[src/rtl/hold_sequencer_if.sv]
// Request/response bundle between the ex/clint/rib/jtag hold sources and the hold sequencer.
// The master side raises requests; the slave side (the sequencer) returns registered controls.
interface hold_sequencer_if;
    logic        jump_req_i;
    logic [31:0] jump_addr_i;
    logic        hold_ex_i;
    logic        hold_clint_i;
    logic        hold_rib_i;
    logic        jtag_halt_req_i;
    logic        jump_flag_o;
    logic [31:0] jump_addr_o;
    logic [2:0]  hold_flag_o;
    logic        jtag_halted_o;
    logic        bus_timeout_o;

    modport master (
        output jump_req_i, jump_addr_i, hold_ex_i, hold_clint_i, hold_rib_i, jtag_halt_req_i,
        input  jump_flag_o, jump_addr_o, hold_flag_o, jtag_halted_o, bus_timeout_o
    );

    modport slave (
        input  jump_req_i, jump_addr_i, hold_ex_i, hold_clint_i, hold_rib_i, jtag_halt_req_i,
        output jump_flag_o, jump_addr_o, hold_flag_o, jtag_halted_o, bus_timeout_o
    );
endinterface

[src/rtl/hold_sequencer.sv]
// Registered jump/hold arbiter: fixed-priority jump > ex/clint > rib > jtag, multi-cycle flush,
// jtag halt/drain handshake and rib stall watchdog. All outputs registered, 1-cycle latency.
module hold_sequencer #(
    parameter int FLUSH_CYCLES = 2,
    parameter int BUS_TIMEOUT  = 255
) (
    input  logic             clk,
    input  logic             rst,
    hold_sequencer_if.slave  bus
);
    localparam logic [2:0]  HOLD_NONE   = 3'd0;
    localparam logic [2:0]  HOLD_PC     = 3'd1;
    localparam logic [2:0]  HOLD_ID     = 3'd3;
    localparam logic [3:0]  FLUSH_LOAD  = 4'(FLUSH_CYCLES - 1);
    localparam logic [15:0] TIMEOUT_VAL = 16'(BUS_TIMEOUT);
    localparam logic [15:0] CNT_MAX     = 16'hFFFF;

    typedef enum logic [2:0] {
        S_IDLE,
        S_FLUSH,
        S_BUS_WAIT,
        S_HALTING,
        S_HALTED
    } state_t;

    state_t      state;
    logic [3:0]  flush_cnt;
    logic [15:0] bus_cnt;
    logic        jump_flag;
    logic [31:0] jump_addr;
    logic [2:0]  hold_flag;
    logic        halted;
    logic        timeout;
    logic        hold_core;

    assign hold_core = bus.hold_ex_i | bus.hold_clint_i;

    always_ff @(posedge clk or posedge rst) begin
        if (rst) begin
            state     <= S_IDLE;
            flush_cnt <= 4'd0;
            bus_cnt   <= 16'd0;
            jump_flag <= 1'b0;
            jump_addr <= 32'd0;
            hold_flag <= HOLD_NONE;
            halted    <= 1'b0;
            timeout   <= 1'b0;
        end else begin
            jump_flag <= 1'b0;
            timeout   <= 1'b0;
            // A jump pre-empts everything except a fully halted core; in HALTING it is forwarded
            if (bus.jump_req_i && state != S_HALTED) begin
                jump_flag <= 1'b1;
                jump_addr <= bus.jump_addr_i;
                flush_cnt <= FLUSH_LOAD;
                bus_cnt   <= 16'd0;
                hold_flag <= HOLD_ID;
                state     <= (state == S_HALTING) ? S_HALTING : S_FLUSH;
            end else begin
                case (state)
                    S_IDLE, S_FLUSH: begin
                        if (state == S_FLUSH && flush_cnt != 4'd0) begin
                            flush_cnt <= flush_cnt - 4'd1;
                            hold_flag <= HOLD_ID;
                        end else if (hold_core) begin
                            state     <= S_IDLE;
                            hold_flag <= HOLD_ID;
                        end else if (bus.hold_rib_i) begin
                            state     <= S_BUS_WAIT;
                            bus_cnt   <= 16'd1;
                            timeout   <= (TIMEOUT_VAL == 16'd1);
                            hold_flag <= HOLD_PC;
                        end else if (bus.jtag_halt_req_i) begin
                            state     <= S_HALTING;
                            flush_cnt <= FLUSH_LOAD;
                            hold_flag <= HOLD_ID;
                        end else begin
                            state     <= S_IDLE;
                            hold_flag <= HOLD_NONE;
                        end
                    end
                    S_BUS_WAIT: begin
                        if (!bus.hold_rib_i) begin
                            state     <= S_IDLE;
                            bus_cnt   <= 16'd0;
                            hold_flag <= hold_core ? HOLD_ID : HOLD_NONE;
                        end else begin
                            // Saturated counter must not re-fire the timeout pulse
                            if (bus_cnt != CNT_MAX) begin
                                bus_cnt <= bus_cnt + 16'd1;
                            end
                            timeout   <= (bus_cnt != CNT_MAX) && (bus_cnt + 16'd1 == TIMEOUT_VAL);
                            hold_flag <= hold_core ? HOLD_ID : HOLD_PC;
                        end
                    end
                    S_HALTING: begin
                        hold_flag <= HOLD_ID;
                        if (!bus.jtag_halt_req_i) begin
                            state     <= S_IDLE;
                            hold_flag <= HOLD_NONE;
                        end else if (flush_cnt == 4'd0) begin
                            state  <= S_HALTED;
                            halted <= 1'b1;
                        end else begin
                            flush_cnt <= flush_cnt - 4'd1;
                        end
                    end
                    S_HALTED: begin
                        if (!bus.jtag_halt_req_i) begin
                            state     <= S_IDLE;
                            halted    <= 1'b0;
                            hold_flag <= HOLD_NONE;
                        end else begin
                            hold_flag <= HOLD_ID;
                        end
                    end
                    default: begin
                        state     <= S_IDLE;
                        hold_flag <= HOLD_NONE;
                    end
                endcase
            end
        end
    end

    assign bus.jump_flag_o   = jump_flag;
    assign bus.jump_addr_o   = jump_addr;
    assign bus.hold_flag_o   = hold_flag;
    assign bus.jtag_halted_o = halted;
    assign bus.bus_timeout_o = timeout;
endmodule

[src/flat_wrapper.sv]
// flat-port wrapper written by rule: the top's interface ports become plain ports
module hold_sequencer_flat 
#(
    parameter int FLUSH_CYCLES = 2,
    parameter int BUS_TIMEOUT  = 255
)
  (clk, rst, bus_jump_req_i, bus_jump_addr_i, bus_hold_ex_i, bus_hold_clint_i, bus_hold_rib_i, bus_jtag_halt_req_i, bus_jump_flag_o, bus_jump_addr_o, bus_hold_flag_o, bus_jtag_halted_o, bus_bus_timeout_o);
  hold_sequencer_if bus_i ();
  input  logic clk;
  input  logic rst;
  input wire logic [$bits(bus_i.jump_req_i)-1:0] bus_jump_req_i;
  input wire logic [$bits(bus_i.jump_addr_i)-1:0] bus_jump_addr_i;
  input wire logic [$bits(bus_i.hold_ex_i)-1:0] bus_hold_ex_i;
  input wire logic [$bits(bus_i.hold_clint_i)-1:0] bus_hold_clint_i;
  input wire logic [$bits(bus_i.hold_rib_i)-1:0] bus_hold_rib_i;
  input wire logic [$bits(bus_i.jtag_halt_req_i)-1:0] bus_jtag_halt_req_i;
  output wire logic [$bits(bus_i.jump_flag_o)-1:0] bus_jump_flag_o;
  output wire logic [$bits(bus_i.jump_addr_o)-1:0] bus_jump_addr_o;
  output wire logic [$bits(bus_i.hold_flag_o)-1:0] bus_hold_flag_o;
  output wire logic [$bits(bus_i.jtag_halted_o)-1:0] bus_jtag_halted_o;
  output wire logic [$bits(bus_i.bus_timeout_o)-1:0] bus_bus_timeout_o;
  assign bus_i.jump_req_i = bus_jump_req_i;
  assign bus_i.jump_addr_i = bus_jump_addr_i;
  assign bus_i.hold_ex_i = bus_hold_ex_i;
  assign bus_i.hold_clint_i = bus_hold_clint_i;
  assign bus_i.hold_rib_i = bus_hold_rib_i;
  assign bus_i.jtag_halt_req_i = bus_jtag_halt_req_i;
  assign bus_jump_flag_o = bus_i.jump_flag_o;
  assign bus_jump_addr_o = bus_i.jump_addr_o;
  assign bus_hold_flag_o = bus_i.hold_flag_o;
  assign bus_jtag_halted_o = bus_i.jtag_halted_o;
  assign bus_bus_timeout_o = bus_i.bus_timeout_o;
  hold_sequencer #(.FLUSH_CYCLES(FLUSH_CYCLES), .BUS_TIMEOUT(BUS_TIMEOUT)) u_core (.clk(clk), .rst(rst), .bus(bus_i));
endmodule
[config.mk]
export PLATFORM = asap7
export DESIGN_NAME = hold_sequencer_flat
export DESIGN_NICKNAME = d
export VERILOG_FILES = /design/src/rtl/hold_sequencer_if.sv /design/src/rtl/hold_sequencer.sv /design/src/flat_wrapper.sv
export SDC_FILE = /design/constraint.sdc
export NUM_CORES = 1
export LEC_CHECK = 0
export BUFFER_PORTS_ARGS = -buffer_cell BUFx4_ASAP7_75t_R
export CAP_MARGIN = 0
export CORE_MARGIN = 1
export CORE_UTILIZATION = 35
export CORNER = TC
export DETAILED_ROUTE_END_ITERATION = 6
export PLACE_DENSITY_LB_ADDON = 0.1
export REMOVE_ABC_BUFFERS = 1
export SLEW_MARGIN = 20
export SYNTH_ARGS = -nofsm -noshare
export SYNTH_HDL_FRONTEND = slang
export SYNTH_SLANG_ARGS = --single-unit
[constraint.sdc]
# times in ps, capacitances in fF
create_clock -name clk -period 480 [get_ports clk]
set_clock_uncertainty 5 [all_clocks]
set_input_delay 48 -clock clk [delete_from_list [all_inputs] [get_ports clk]]
set_output_delay 48 -clock clk [all_outputs]
set_load 2 [all_outputs]
* Yosys cells after proc, flatten, opt, wreduce, memory -nomap -nowiden
Cells that the tools add are included. W data, S select, Z words.
Word-level totals: register bits after elaboration 61, output and inout bits 38, input port bits 39, logic and storage cells 91
Operators by class: multiplexer cells 42, eq/ne operators 22, add/subtract/negate cells 2, reduce and logical (&&, ||, !) cells 15, bitwise logic cells 2
Operator list (count):
- $mux W16 | 6
- $mux W3 | 13
- $pmux W16 S2 | 1
- $mux W4 | 7
- $ne A3 B2 Y1 const B | 6
- $add A16 B1 Y16 const B | 1
- $eq A16 B8 Y1 const B | 1
- $ne A16 B16 Y1 const B | 1
- $ne A4 B2 Y1 const B | 3
- $pmux W3 S4 | 1
- $reduce_and A5 Y1 | 2
- $pmux W3 S3 | 1
- $mux W2 | 4
- $pmux W4 S2 | 1
- $mux W1 | 7
- $eq A3 B2 Y1 const B | 2
- $ne A2 B2 Y1 const B | 3
- $ne A3 B3 Y1 const B | 2
- $reduce_and A6 Y1 | 1
- $reduce_bool A3 Y1 | 2
- $logic_not A4 Y1 | 1
- $ne A4 B3 Y1 const B | 1
- $ne A4 B4 Y1 const B | 1
- $reduce_and A4 Y1 | 1
- other kinds (11) | 14

* Logic depth before layout (Yosys ltp)
Gate-level depths: netlist (run 1).
depth in word-level cells 6, gate-level depth with buffers 9, gate-level depth less buffers 7

* Worst setup path before layout (run 1)
OpenSTA, ideal clock, no wires.
kind register to register, start point reg u_core.bus_cnt[1], end point reg u_core.bus_cnt[13], stages on the path, launching flop included 7, arrival time 327.9 ps, slack 118.9 ps, setup time 28.3 ps, buffers on the path 1, path through DFFASRHQNx1 OR5x2 OR3x1 OR5x2 BUFx6f OA211x2 OAI22x1
Between the ends: word-level cells in the longest chain between the ends 5
Ends and longest elaborated chain:
- from (decl) | RTL line hold_sequencer.sv:28 | logic [15:0] bus_cnt;
- from (signal assigned) | RTL line hold_sequencer.sv:90 | bus_cnt <= bus_cnt + 16'd1;
- $add A16 B1 Y16 | RTL line hold_sequencer.sv:90
- $mux W16 | RTL line hold_sequencer.sv:89 | if (bus_cnt != CNT_MAX) begin
- $mux W16 | RTL line hold_sequencer.sv:83 | if (!bus.hold_rib_i) begin
- $pmux W16 S2 | RTL line hold_sequencer.sv:60 | case (state)
- $mux W16 | RTL line hold_sequencer.sv:52 | if (bus.jump_req_i && state != S_HALTED) begin
Parallel ways exist; a longest one is shown, timed or not. The select of a mux whose other input is x is not followed. A chain may end at the register's enable or synchronous reset.

* Worst setup path after layout (run 1)
start point reg u_core.bus_cnt[1], end point reg u_core.bus_cnt[9]
Same word-level chain as after synthesis.

==> results of run 1 <==
==> path summary, 6_finish.rpt <==
path                                                  from                                      to  slack (ps)
max                          u_core.bus_cnt[1]$_DFFE_PP0P_           u_core.bus_cnt[9]$_DFFE_PP0P_          96
min                                                    rst  u_core.bus.jump_addr_o[16]$_DFFE_PP0P_          10
max reg2reg                  u_core.bus_cnt[1]$_DFFE_PP0P_           u_core.bus_cnt[9]$_DFFE_PP0P_          96
min reg2reg                u_core.flush_cnt[3]$_DFFE_PP0P_         u_core.flush_cnt[3]$_DFFE_PP0P_          53
max in group asynchronous                              rst  u_core.bus.jump_addr_o[22]$_DFFE_PP0P_         352
min in group clk                            bus_hold_rib_i     u_core.bus.hold_flag_o[0]$_DFF_PP0_          14
==> registers in the layout, summed over array words and instances, names as in the netlist <==
register                  count
u_core.bus.bus_timeout_o      1
u_core.bus.hold_flag_o        2
u_core.bus.jtag_halted_o      1
u_core.bus.jump_addr_o       32
u_core.bus.jump_flag_o        1
u_core.bus_cnt               16
u_core.flush_cnt              4
u_core.state                  3
==> per-layer routing <==
layer | share of wire [%] | up-vias | GRT usage (%)
M7 | 0 | - | 0
M6 | 0 | 0 | 0
M5 | 6.3 | 0 | 3.25
M4 | 6.9 | 76 | 2.31
M3 | 47 | 187 | 12.9
M2 | 40 | 1985 | 16.0
M1 | - | 1337 | -
==> power breakdown <==
| group | total, mW | internal, mW | switching [mW] |
|---|---|---|---|
| clock | 0.122 | 0.0716 | 0.0503 |
| combinational | 0.170 | 0.0861 | 0.0839 |
| sequential | 0.156 | 0.139 | 0.0169 |
==> layout make-up <==
type	count	area, µm²
flip-flops and latches	60	22.7
multi-input cells	193	20.1
fillers	728	71.1
clock buffers	14	1.85
inverters	59	2.60
tie cells	61	2.67
well taps	84	2.45
repair buffers	80	8.09
==> cell usage in the layout, fill, tap and decap left out, drive strengths merged, types with 8 or more instances in the layout <==
cell type and count:
BUF 94, DFFASRHQN 60, TIEHI 60, INV 59, OR3 44, OA21 37, NAND2 14, OAI22 13
OA211 13, NOR2 10, AO21 10, AND3 8
==> cells by family (layout without fill, tap and decap cells) <==
kind of cell | after synthesis | in the layout | synth area share [%]
other | 2 | 61 | 0.184
AOI/OAI and AO/OA | 85 | 85 | 20.2
DFF | 60 | 60 | 47.8
buffers and inverters | 83 | 153 | 9.63
and+or+nand+nor | 105 | 105 | 21.1
xor gates and xnor gates | 3 | 3 | 1.01
==> run_results.csv, run 1 <==
group,metric,value,unit
outcome,run_status,"finished clean",
setup_path,critical-path-max-stage-delay,84,ps
detailed_routing,drt.antenna.violating_nets,0,
clock_network,cts_tree,"done",
setup_path,crit_path_end_kind,"flop",
global_routing,grt.overflow.total,0,
layout,syn2layout_area_growth,27.3,%
synth,syn_area,47.6,µm²
floorplan,core,132,µm²
clock_network,clk_pin_slew,20,ps
detailed_routing,viasPerCell,6.51,
clock_network,cts_max_level,3,
sta,rsz0062_at_grt,"no",
clock_network,clockBufferDepth,2,
clock_network,cts_setup_buffers,0,
synth,synth_area_leaders,"DFFASRHQNx1, OR3x1, OA21x2",
global_routing,grt_pass1_vias,3295,
pwr,p_per_area,7400,nW/µm²
synth,async_flop_share,100,%
place,dp_cells,537,
detailed_routing,vias,3585,
synth,synth.avg_cell_area,0.141,µm²
flow_run,drv_cap,0,
sta,fin_ws,96.4,ps
sta,worst_slew_pin_slew,109,ps
global_routing,grt_pass1_wl,1610,µm
sta,finalMaxSlewViolations,0,
pwr,p_leak,42.2,nW
floorplan,start_util,36.1,%
floorplan,die_h,13.7,µm
detailed_routing,wire_per_inst,1.86,µm
clock_network,cts_resized,0,
layout,utilization,46.0,%
synth,ys_ff_latch,60,
sta,fmax,2.61,GHz
floorplan,design.die.area,186,µm²
clock_network,clock_latency,61,ps
detailed_routing,wl_m2,405,µm
detailed_routing,dr_wl_m3,482,µm
layout,fin_nets,503,
layout,postLayoutCellArea,60.6,µm²
synth,yosysMostFrequentCell,"DFFASRHQNx1",
synth,synth_warnings,1,
place,place_area,58.7,µm²
setup_path,path_cells,"OR5x2, OR3x1, OR5x2, NAND3x2, OAI22x1",
setup_path,r2r_cells,5,
setup_path,critPathBufInv,0,
setup_path,startpoint_type,"flop",
global_routing,grt_start_max_net_pins,38,
detailed_routing,drt-total-wl,1020,µm
setup_path,cpMostUsedCell,"OR5x2",
synth,synth_ff_type,"DFFASRHQNx1",
detailed_routing,m4_wirelength,71,µm
synth,synth_top_area_share,47.8,%
floorplan,num_rows,42,
setup_path,crit_arrival,432,ps
setup_path,critPathSlowestCell,"OR5x2",
sta,final-setup-viol-count,0,
place,portBuffers,75,
setup_path,path_depth,5,
detailed_routing,drc,0,
floorplan,ios,77,
sta,totalNegativeSetupSlack,0,ps
setup_path,cp.required,529,ps
layout,drive_above_1_share,34.7,%
floorplan,die_w,13.7,µm
layout,diodes,0,
sta,max_slew_margin,66.0,%
sta,fin_crit_sh,79.9,%
min_path,hp-class,"in -> async",
detailed_routing,drt_iter0_drc,99,
setup_path,cp_max_fo,16,
sta,fin_hold_ws,9.69,ps
pwr,power,448,µW
layout,final_cells,551,
global_routing,grt_usage,6.99,%
synth,synth_cells,338,
place,pre_cts_ws,102,ps
sta,hold_viol_final,0,
sta,period_minus_slack,384,ps
synth,synth_common_cells,"DFFASRHQNx1, INVx1, OR3x1",
clock_network,cts_made_buffers,9,
pwr,peakVddDrop,1.79,mV
clock_network,cts.sinks,60,
setup_path,crit_family,"simple AND/OR/NAND/NOR gates",
synth,seq_area_frac_synth,47.8,%
place,dpl.hpwl,713,µm
clock_network,clock-root-buffer,"BUFx4",
detailed_routing,drtPass1Iterations,4,
place,gp_congestion,0.523,
synth,yosysTopAreaCell,"DFFASRHQNx1",
setup_path,crit_type,"reg -> reg",
synth,synth_cell_types,35,
clock_network,hold_buffers,0,
Note: power is estimated with default switching activity, not from simulation.
==> run 2, diff against run 1 <==
--- a/config.mk
+++ b/config.mk
@@ -5,6 +5,7 @@
 export SDC_FILE = /design/constraint.sdc
 export NUM_CORES = 1
 export LEC_CHECK = 0
+export ABC_AREA = 1
 export BUFFER_PORTS_ARGS = -buffer_cell BUFx4_ASAP7_75t_R
 export CAP_MARGIN = 0
 export CORE_MARGIN = 1
==> constraint.sdc (replaced) <==
# times in ps, capacitances in fF
create_clock -name clk -period 360 [get_ports clk]
set_clock_uncertainty 5 [all_clocks]
set_input_delay 36 -clock clk [delete_from_list [all_inputs] [get_ports clk]]
set_output_delay 36 -clock clk [all_outputs]
set_load 2 [all_outputs]
==> run 2 against run 1 <==
Highest routed layer unchanged. Clock power up 33%. Combinational power is 39% higher. Register-to-register slack worse by 50 ps. Setup slack got worse by 50 ps. The run now ends with negative hold slack unresolved. Design area up 8.2%. Largest power group unchanged. Via count shrank 4.7%. Critical path depth is 1 higher.
==> run_results.csv, run 2 <==
group,metric,value,unit
outcome,run_status,"complete, but fails checks",
outcome,violations,"negative hold slack",
synth,synth_common_cells,"INVx1, DFFASRHQNx1, NOR2x1",
clock_network,cts_tree,"done",
pwr,p_leak,45.7,nW
sta,period_minus_slack,313,ps
layout,postLayoutCellArea,65.5,µm²
synth,seq_area_frac_synth,46.0,%
min_path,hp-class,"in -> async",
synth,synth_top_area_share,46.0,%
setup_path,startpoint_type,"flop",
clock_network,clock_latency,62,ps
setup_path,r2r-start,"u_core.state[0]$_DFFE_PP0P_",
sta,fin_hold_ws,-0.968,ps
synth,synth_cell_types,31,
floorplan,num_rows,43,
global_routing,grt_start_max_net_pins,51,
setup_path,crit_type,"reg -> reg",
setup_path,cp_max_fo,50,
pwr,peakVddDrop,3.35,mV
layout,largest_reg_flops,32,
clock_network,clk_pin_slew,21,ps
place,pre_cts_ws,44.2,ps
sta,fin_ws,46.8,ps
sta,rsz0062_at_grt,"no",
sta,fin_crit_sh,87.0,%
detailed_routing,wire_per_inst,1.47,µm
clock_network,cts_made_buffers,9,
detailed_routing,drt.antenna.violating_nets,0,
sta,final-setup-viol-count,0,
sta,hold_viol_final,1,
synth,synth_ff_type,"DFFASRHQNx1",
setup_path,cp.required,398,ps
synth,yosysTopAreaCell,"DFFASRHQNx1",
setup_path,crit_arrival,351,ps
setup_path,reg2reg_to,"u_core.state[2]$_DFFE_PP0P_",
floorplan,core,137,µm²
global_routing,grt.overflow.total,0,
layout,layout_common_cells,"BUFx4, INVx1, DFFASRHQNx1, TIEHIx1, NOR2x1",
synth,async_flop_share,100,%
setup_path,worst-r2r-setup-slack,47,ps
pwr,p_per_area,9200,nW/µm²
place,place_area,61.2,µm²
detailed_routing,viasPerCell,5.52,
global_routing,grt_usage,6.08,%
layout,diodes,0,
setup_path,crit_path_end_kind,"flop",
place,dpl.hpwl,670,µm
flow_run,drv_cap,0,
floorplan,ios,77,
detailed_routing,drc,0,
layout,fillCellCount,743,
floorplan,design.die.area,193,µm²
place,gp_congestion,0.534,
synth,synth_cells,359,
clock_network,cts_setup_buffers,0,
synth,synth.avg_cell_area,0.138,µm²
synth,synth_warnings,1,
layout,fin_nets,567,
setup_path,r2r_cells,6,
sta,worst_slew_pin_slew,163,ps
synth,syn_area,49.4,µm²
synth,yosysMostFrequentCell,"INVx1",
layout,utilization,47.7,%
clock_network,cts.sinks,60,
synth,ys_ff_latch,60,
setup_path,critical-path-max-stage-delay,80,ps
clock_network,cts_max_level,3,
floorplan,die_h,13.9,µm
detailed_routing,drt-total-wl,911,µm
clock_network,clock-root-buffer,"BUFx4",
floorplan,die_w,13.9,µm
sta,fmax,3.19,GHz
global_routing,grt_pass1_wl,1530,µm
layout,final_common_cell,"BUFx4",
setup_path,path_cells,"AND2x2, AOI21x1, BUFx3, AO21x1, NAND2x1, OAI21x1",
layout,drive_above_1_share,31.5,%
detailed_routing,drt_iter0_drc,79,
floorplan,start_util,36.0,%
detailed_routing,drtPass1Iterations,3,
layout,syn2layout_area_growth,32.7,%
sta,max_slew_margin,49.0,%
synth,synth_area_leaders,"DFFASRHQNx1, NOR2x1, AO21x1",
global_routing,grt_pass1_vias,3255,
setup_path,critPathSlowestCell,"BUFx3",
place,portBuffers,75,
clock_network,clockBufferDepth,2,
sta,finalMaxSlewViolations,0,
detailed_routing,vias,3418,
[run 2: logic make-up after synthesis]
group                     share of synthesized area, %
DFF                                               46.0
AOI/OAI and AO/OA                                 17.1
xor gates and xnor gates                          2.60
buffers and inverters                             8.44
and+or+nand+nor                                   25.7
other                                            0.177
[run 2: final cells by class]
class / count / area, µm² / area share [%]
clock buffers: 14 / 1.72 / 2.63
well taps: 86 / 2.51 / 3.83
multi-input cells: 220 / 22.4 / 34.2
tie cells: 61 / 2.67 / 4.07
clock inverters: 2 / 0.175 / 0.267
inverters: 64 / 2.86 / 4.36
repair buffers: 112 / 10.5 / 16.0
flip-flops and latches: 60 / 22.7 / 34.7
[run 2: timing repair]
item,CTS,global route
hold endpoints to repair,33,0
hold buffers,33,0
resized for setup,0,0
endpoints found under the setup margin,0,0
[run 2: worst max path at each step]
stage / from / to / slack [ps] / depth (start not counted)
2_1_floorplan: u_core.state[1]$_DFFE_PP0P_ / u_core.bus_cnt[13]$_DFFE_PP0P_ / -215 / 6
3_3_place_gp: u_core.state[0]$_DFFE_PP0P_ / u_core.state[2]$_DFFE_PP0P_ / 47 / 6
3_5_place_dp: u_core.state[0]$_DFFE_PP0P_ / u_core.state[2]$_DFFE_PP0P_ / 44 / 6
4_1_cts: u_core.state[0]$_DFFE_PP0P_ / u_core.state[2]$_DFFE_PP0P_ / 43 / 6
5_1_grt: u_core.flush_cnt[0]$_DFFE_PP0P_ / u_core.bus_cnt[5]$_DFFE_PP0P_ / 34 / 8
6_report: u_core.state[0]$_DFFE_PP0P_ / u_core.state[2]$_DFFE_PP0P_ / 47 / 6
[run 2: worst max-delay path: cells and delay by family (launching register included)]
family / cells / cell delay [ps]
compound gates: 3 / 89
buf+inv: 1 / 80
simple gates: 2 / 45
flops: 1 / 72
[run 2: metal layers]
metal	routed length (µm)	GRT usage, %	vias to the layer above	part of all wire [%]
M7	0	0	-	0
M3	395	10.5	152	43
M4	58	1.52	42	6.4
M5	39	2.95	0	4.3
M2	417	15.2	1843	46
M1	-	-	1381	-
M6	0	0	0	0
[run 2: power by group]
group | internal (mW) | switching (mW) | total, mW
clock network | 0.0892 | 0.0726 | 0.162
registers | 0.182 | 0.0222 | 0.204
logic | 0.102 | 0.135 | 0.237
total | 0.373 | 0.230 | 0.603
[run 2: stage by stage]
stage	hold slack [ps]	setup TNS (ps)	power, mW	std cells
floorplan	38.9	-7429	0.380	405
global placement	52.4	0	0.440	570
detailed placement	52.5	0	0.441	570
CTS	3.77	0	0.610	619
global route	2.04	0	0.630	619
finish	-0.968	0	0.603	619
==> run 3, diff against run 2 <==
--- a/config.mk
+++ b/config.mk
@@ -11,6 +11,7 @@
 export CORE_MARGIN = 1
 export CORE_UTILIZATION = 35
 export CORNER = TC
+export CTS_BUF_LIST = BUFx4_ASAP7_75t_R BUFx8_ASAP7_75t_R BUFx16f_ASAP7_75t_R
 export DETAILED_ROUTE_END_ITERATION = 6
 export PLACE_DENSITY_LB_ADDON = 0.1
 export REMOVE_ABC_BUFFERS = 1
==> run 3 against run 2 <==
The run still ends with negative hold slack unresolved. Via count about the same. Final cell count unchanged. Design area decreased by 0.18%. Non-clock buffer count unchanged. Sequential cell count unchanged. Sequential share of layout area increased by 0.062 points. Critical path type unchanged.
==> run_results.csv, run 3 (synthesis results as in run 2) <==
group,metric,value,unit
outcome,run_status,"complete, but fails checks",
outcome,violations,"negative hold slack",
detailed_routing,drc,0,
setup_path,critical-path-max-stage-delay,80,ps
setup_path,crit_type,"reg -> reg",
floorplan,design.die.area,193,µm²
detailed_routing,drt-total-wl,910,µm
clock_network,clockBufferDepth,2,
floorplan,ios,77,
pwr,p_leak,45.5,nW
clock_network,clk_pin_slew,21,ps
sta,fin_crit_sh,87.0,%
layout,syn2layout_area_growth,32.4,%
layout,layout_common_cells,"BUFx4, INVx1, DFFASRHQNx1, TIEHIx1, NOR2x1",
global_routing,grt_usage,6.08,%
layout,final_common_cell,"BUFx4",
setup_path,path_cells,"AND2x2, AOI21x1, BUFx3, AO21x1, NAND2x1, OAI21x1",
detailed_routing,vias,3415,
sta,max_slew_margin,49.0,%
setup_path,startpoint_type,"flop",
floorplan,core,137,µm²
detailed_routing,wire_per_inst,1.47,µm
pwr,peakVddDrop,3.33,mV
sta,hold_viol_final,1,
sta,rsz0062_at_grt,"no",
detailed_routing,viasPerCell,5.52,
floorplan,start_util,36.0,%
sta,fmax,3.19,GHz
sta,finalMaxSlewViolations,0,
clock_network,cts.sinks,60,
min_path,hp-class,"in -> async",
setup_path,cp_max_fo,50,
global_routing,grt.overflow.total,0,
detailed_routing,drt_iter0_drc,78,
setup_path,critPathSlowestCell,"BUFx3",
global_routing,grt_pass1_vias,3255,
floorplan,num_rows,43,
setup_path,cp.required,398,ps
sta,worst_slew_pin_slew,163,ps
floorplan,die_h,13.9,µm
layout,diodes,0,
detailed_routing,drtPass1Iterations,3,
floorplan,die_w,13.9,µm
clock_network,cts_made_buffers,9,
layout,drive_above_1_share,31.5,%
place,pre_cts_ws,44.2,ps
layout,fin_nets,567,
sta,fin_ws,46.8,ps
global_routing,grt_pass1_wl,1530,µm
layout,largest_reg_flops,32,
place,portBuffers,75,
clock_network,cts_max_level,3,
global_routing,grt_start_max_net_pins,51,
setup_path,r2r_cells,6,
place,dpl.hpwl,670,µm
detailed_routing,drt.antenna.violating_nets,0,
setup_path,crit_path_end_kind,"flop",
place,gp_congestion,0.534,
pwr,p_per_area,9090,nW/µm²
setup_path,crit_arrival,351,ps
clock_network,clock_latency,62,ps
flow_run,drv_cap,0,
sta,period_minus_slack,313,ps
clock_network,clock-root-buffer,"BUFx4",
sta,final-setup-viol-count,0,
sta,fin_hold_ws,-1.03,ps
clock_network,cts_tree,"done",
==> run 3: cell count changes in the layout (fill, tap and decap cells not counted), sizes merged <==
cell,before,now
BUF,126,125
INV,66,67
==> run 3: layout make-up <==
class                      instances  area, µm²
clock buffer                      13       1.55
multi-input combinational        220       22.4
tap                               86       2.51
tie                               61       2.67
clock inverter                     3      0.233
sequential                        60       22.7
fill                             745       71.9
inverter                          64       2.86
timing repair buffer             112       10.5
==> run 3: worst max-delay path, delay by kind of cell, from the launching register on <==
kind	cells	cell delay [ps]
buffers and inverters	1	80
flip-flops	1	72
AO/OA/AOI/OAI	3	89
AND/OR/NAND/NOR	2	45
==> run 3: where the power goes <==
part	internal, mW	leakage [nW]	total [mW]	switching (mW)
sequential	0.182	9.87	0.204	0.0222
clock	0.0805	2.17	0.153	0.0727
combinational	0.102	33.4	0.237	0.135
total	0.364	45.5	0.594	0.230
==> run 3: worst paths after layout <==
path,from,endpoint,slack (ps)
max,u_core.state[0]$_DFFE_PP0P_,u_core.state[2]$_DFFE_PP0P_,47
min,rst,u_core.bus.jump_addr_o[25]$_DFFE_PP0P_,-1
max reg2reg,u_core.state[0]$_DFFE_PP0P_,u_core.state[2]$_DFFE_PP0P_,47
min reg2reg,u_core.bus.jtag_halted_o$_DFFE_PP0P_,u_core.bus.jtag_halted_o$_DFFE_PP0P_,52
max in group asynchronous,rst,u_core.bus.jump_addr_o[4]$_DFFE_PP0P_,244
min in group clk,bus_jtag_halt_req_i,u_core.state[2]$_DFFE_PP0P_,9
==> run 3: repair_timing <==
action,4_1_cts,5_1_grt
hold endpoints to repair,33,0
setup buffers,0,0
endpoints found under the setup margin,0,0
resized for setup,0,0
hold buffers,33,0
==> run 3: per-layer routing <==
layer | routed length, µm | GRT usage [%] | vias up
M1 | - | - | 1381
M2 | 416 | 15.2 | 1839
M3 | 396 | 10.5 | 153
M4 | 58 | 1.52 | 42
M5 | 39 | 2.95 | 0
M6 | 0 | 0 | 0
M7 | 0 | 0 | -
==> run 3: through the flow <==
stage | std cells | setup TNS [ps] | power [mW] | area (µm²) | util (%)
after floorplan | 405 | -7429 | 0.380 | 50.7 | -
after global placement | 570 | 0 | 0.440 | 61.2 | 44.6
after detailed placement | 570 | 0 | 0.441 | 61.2 | 44.6
after CTS | 619 | 0 | 0.602 | 65.4 | 47.6
after global routing | 619 | 0 | 0.622 | 65.4 | 47.6
final | 619 | 0 | 0.594 | 65.4 | 47.6
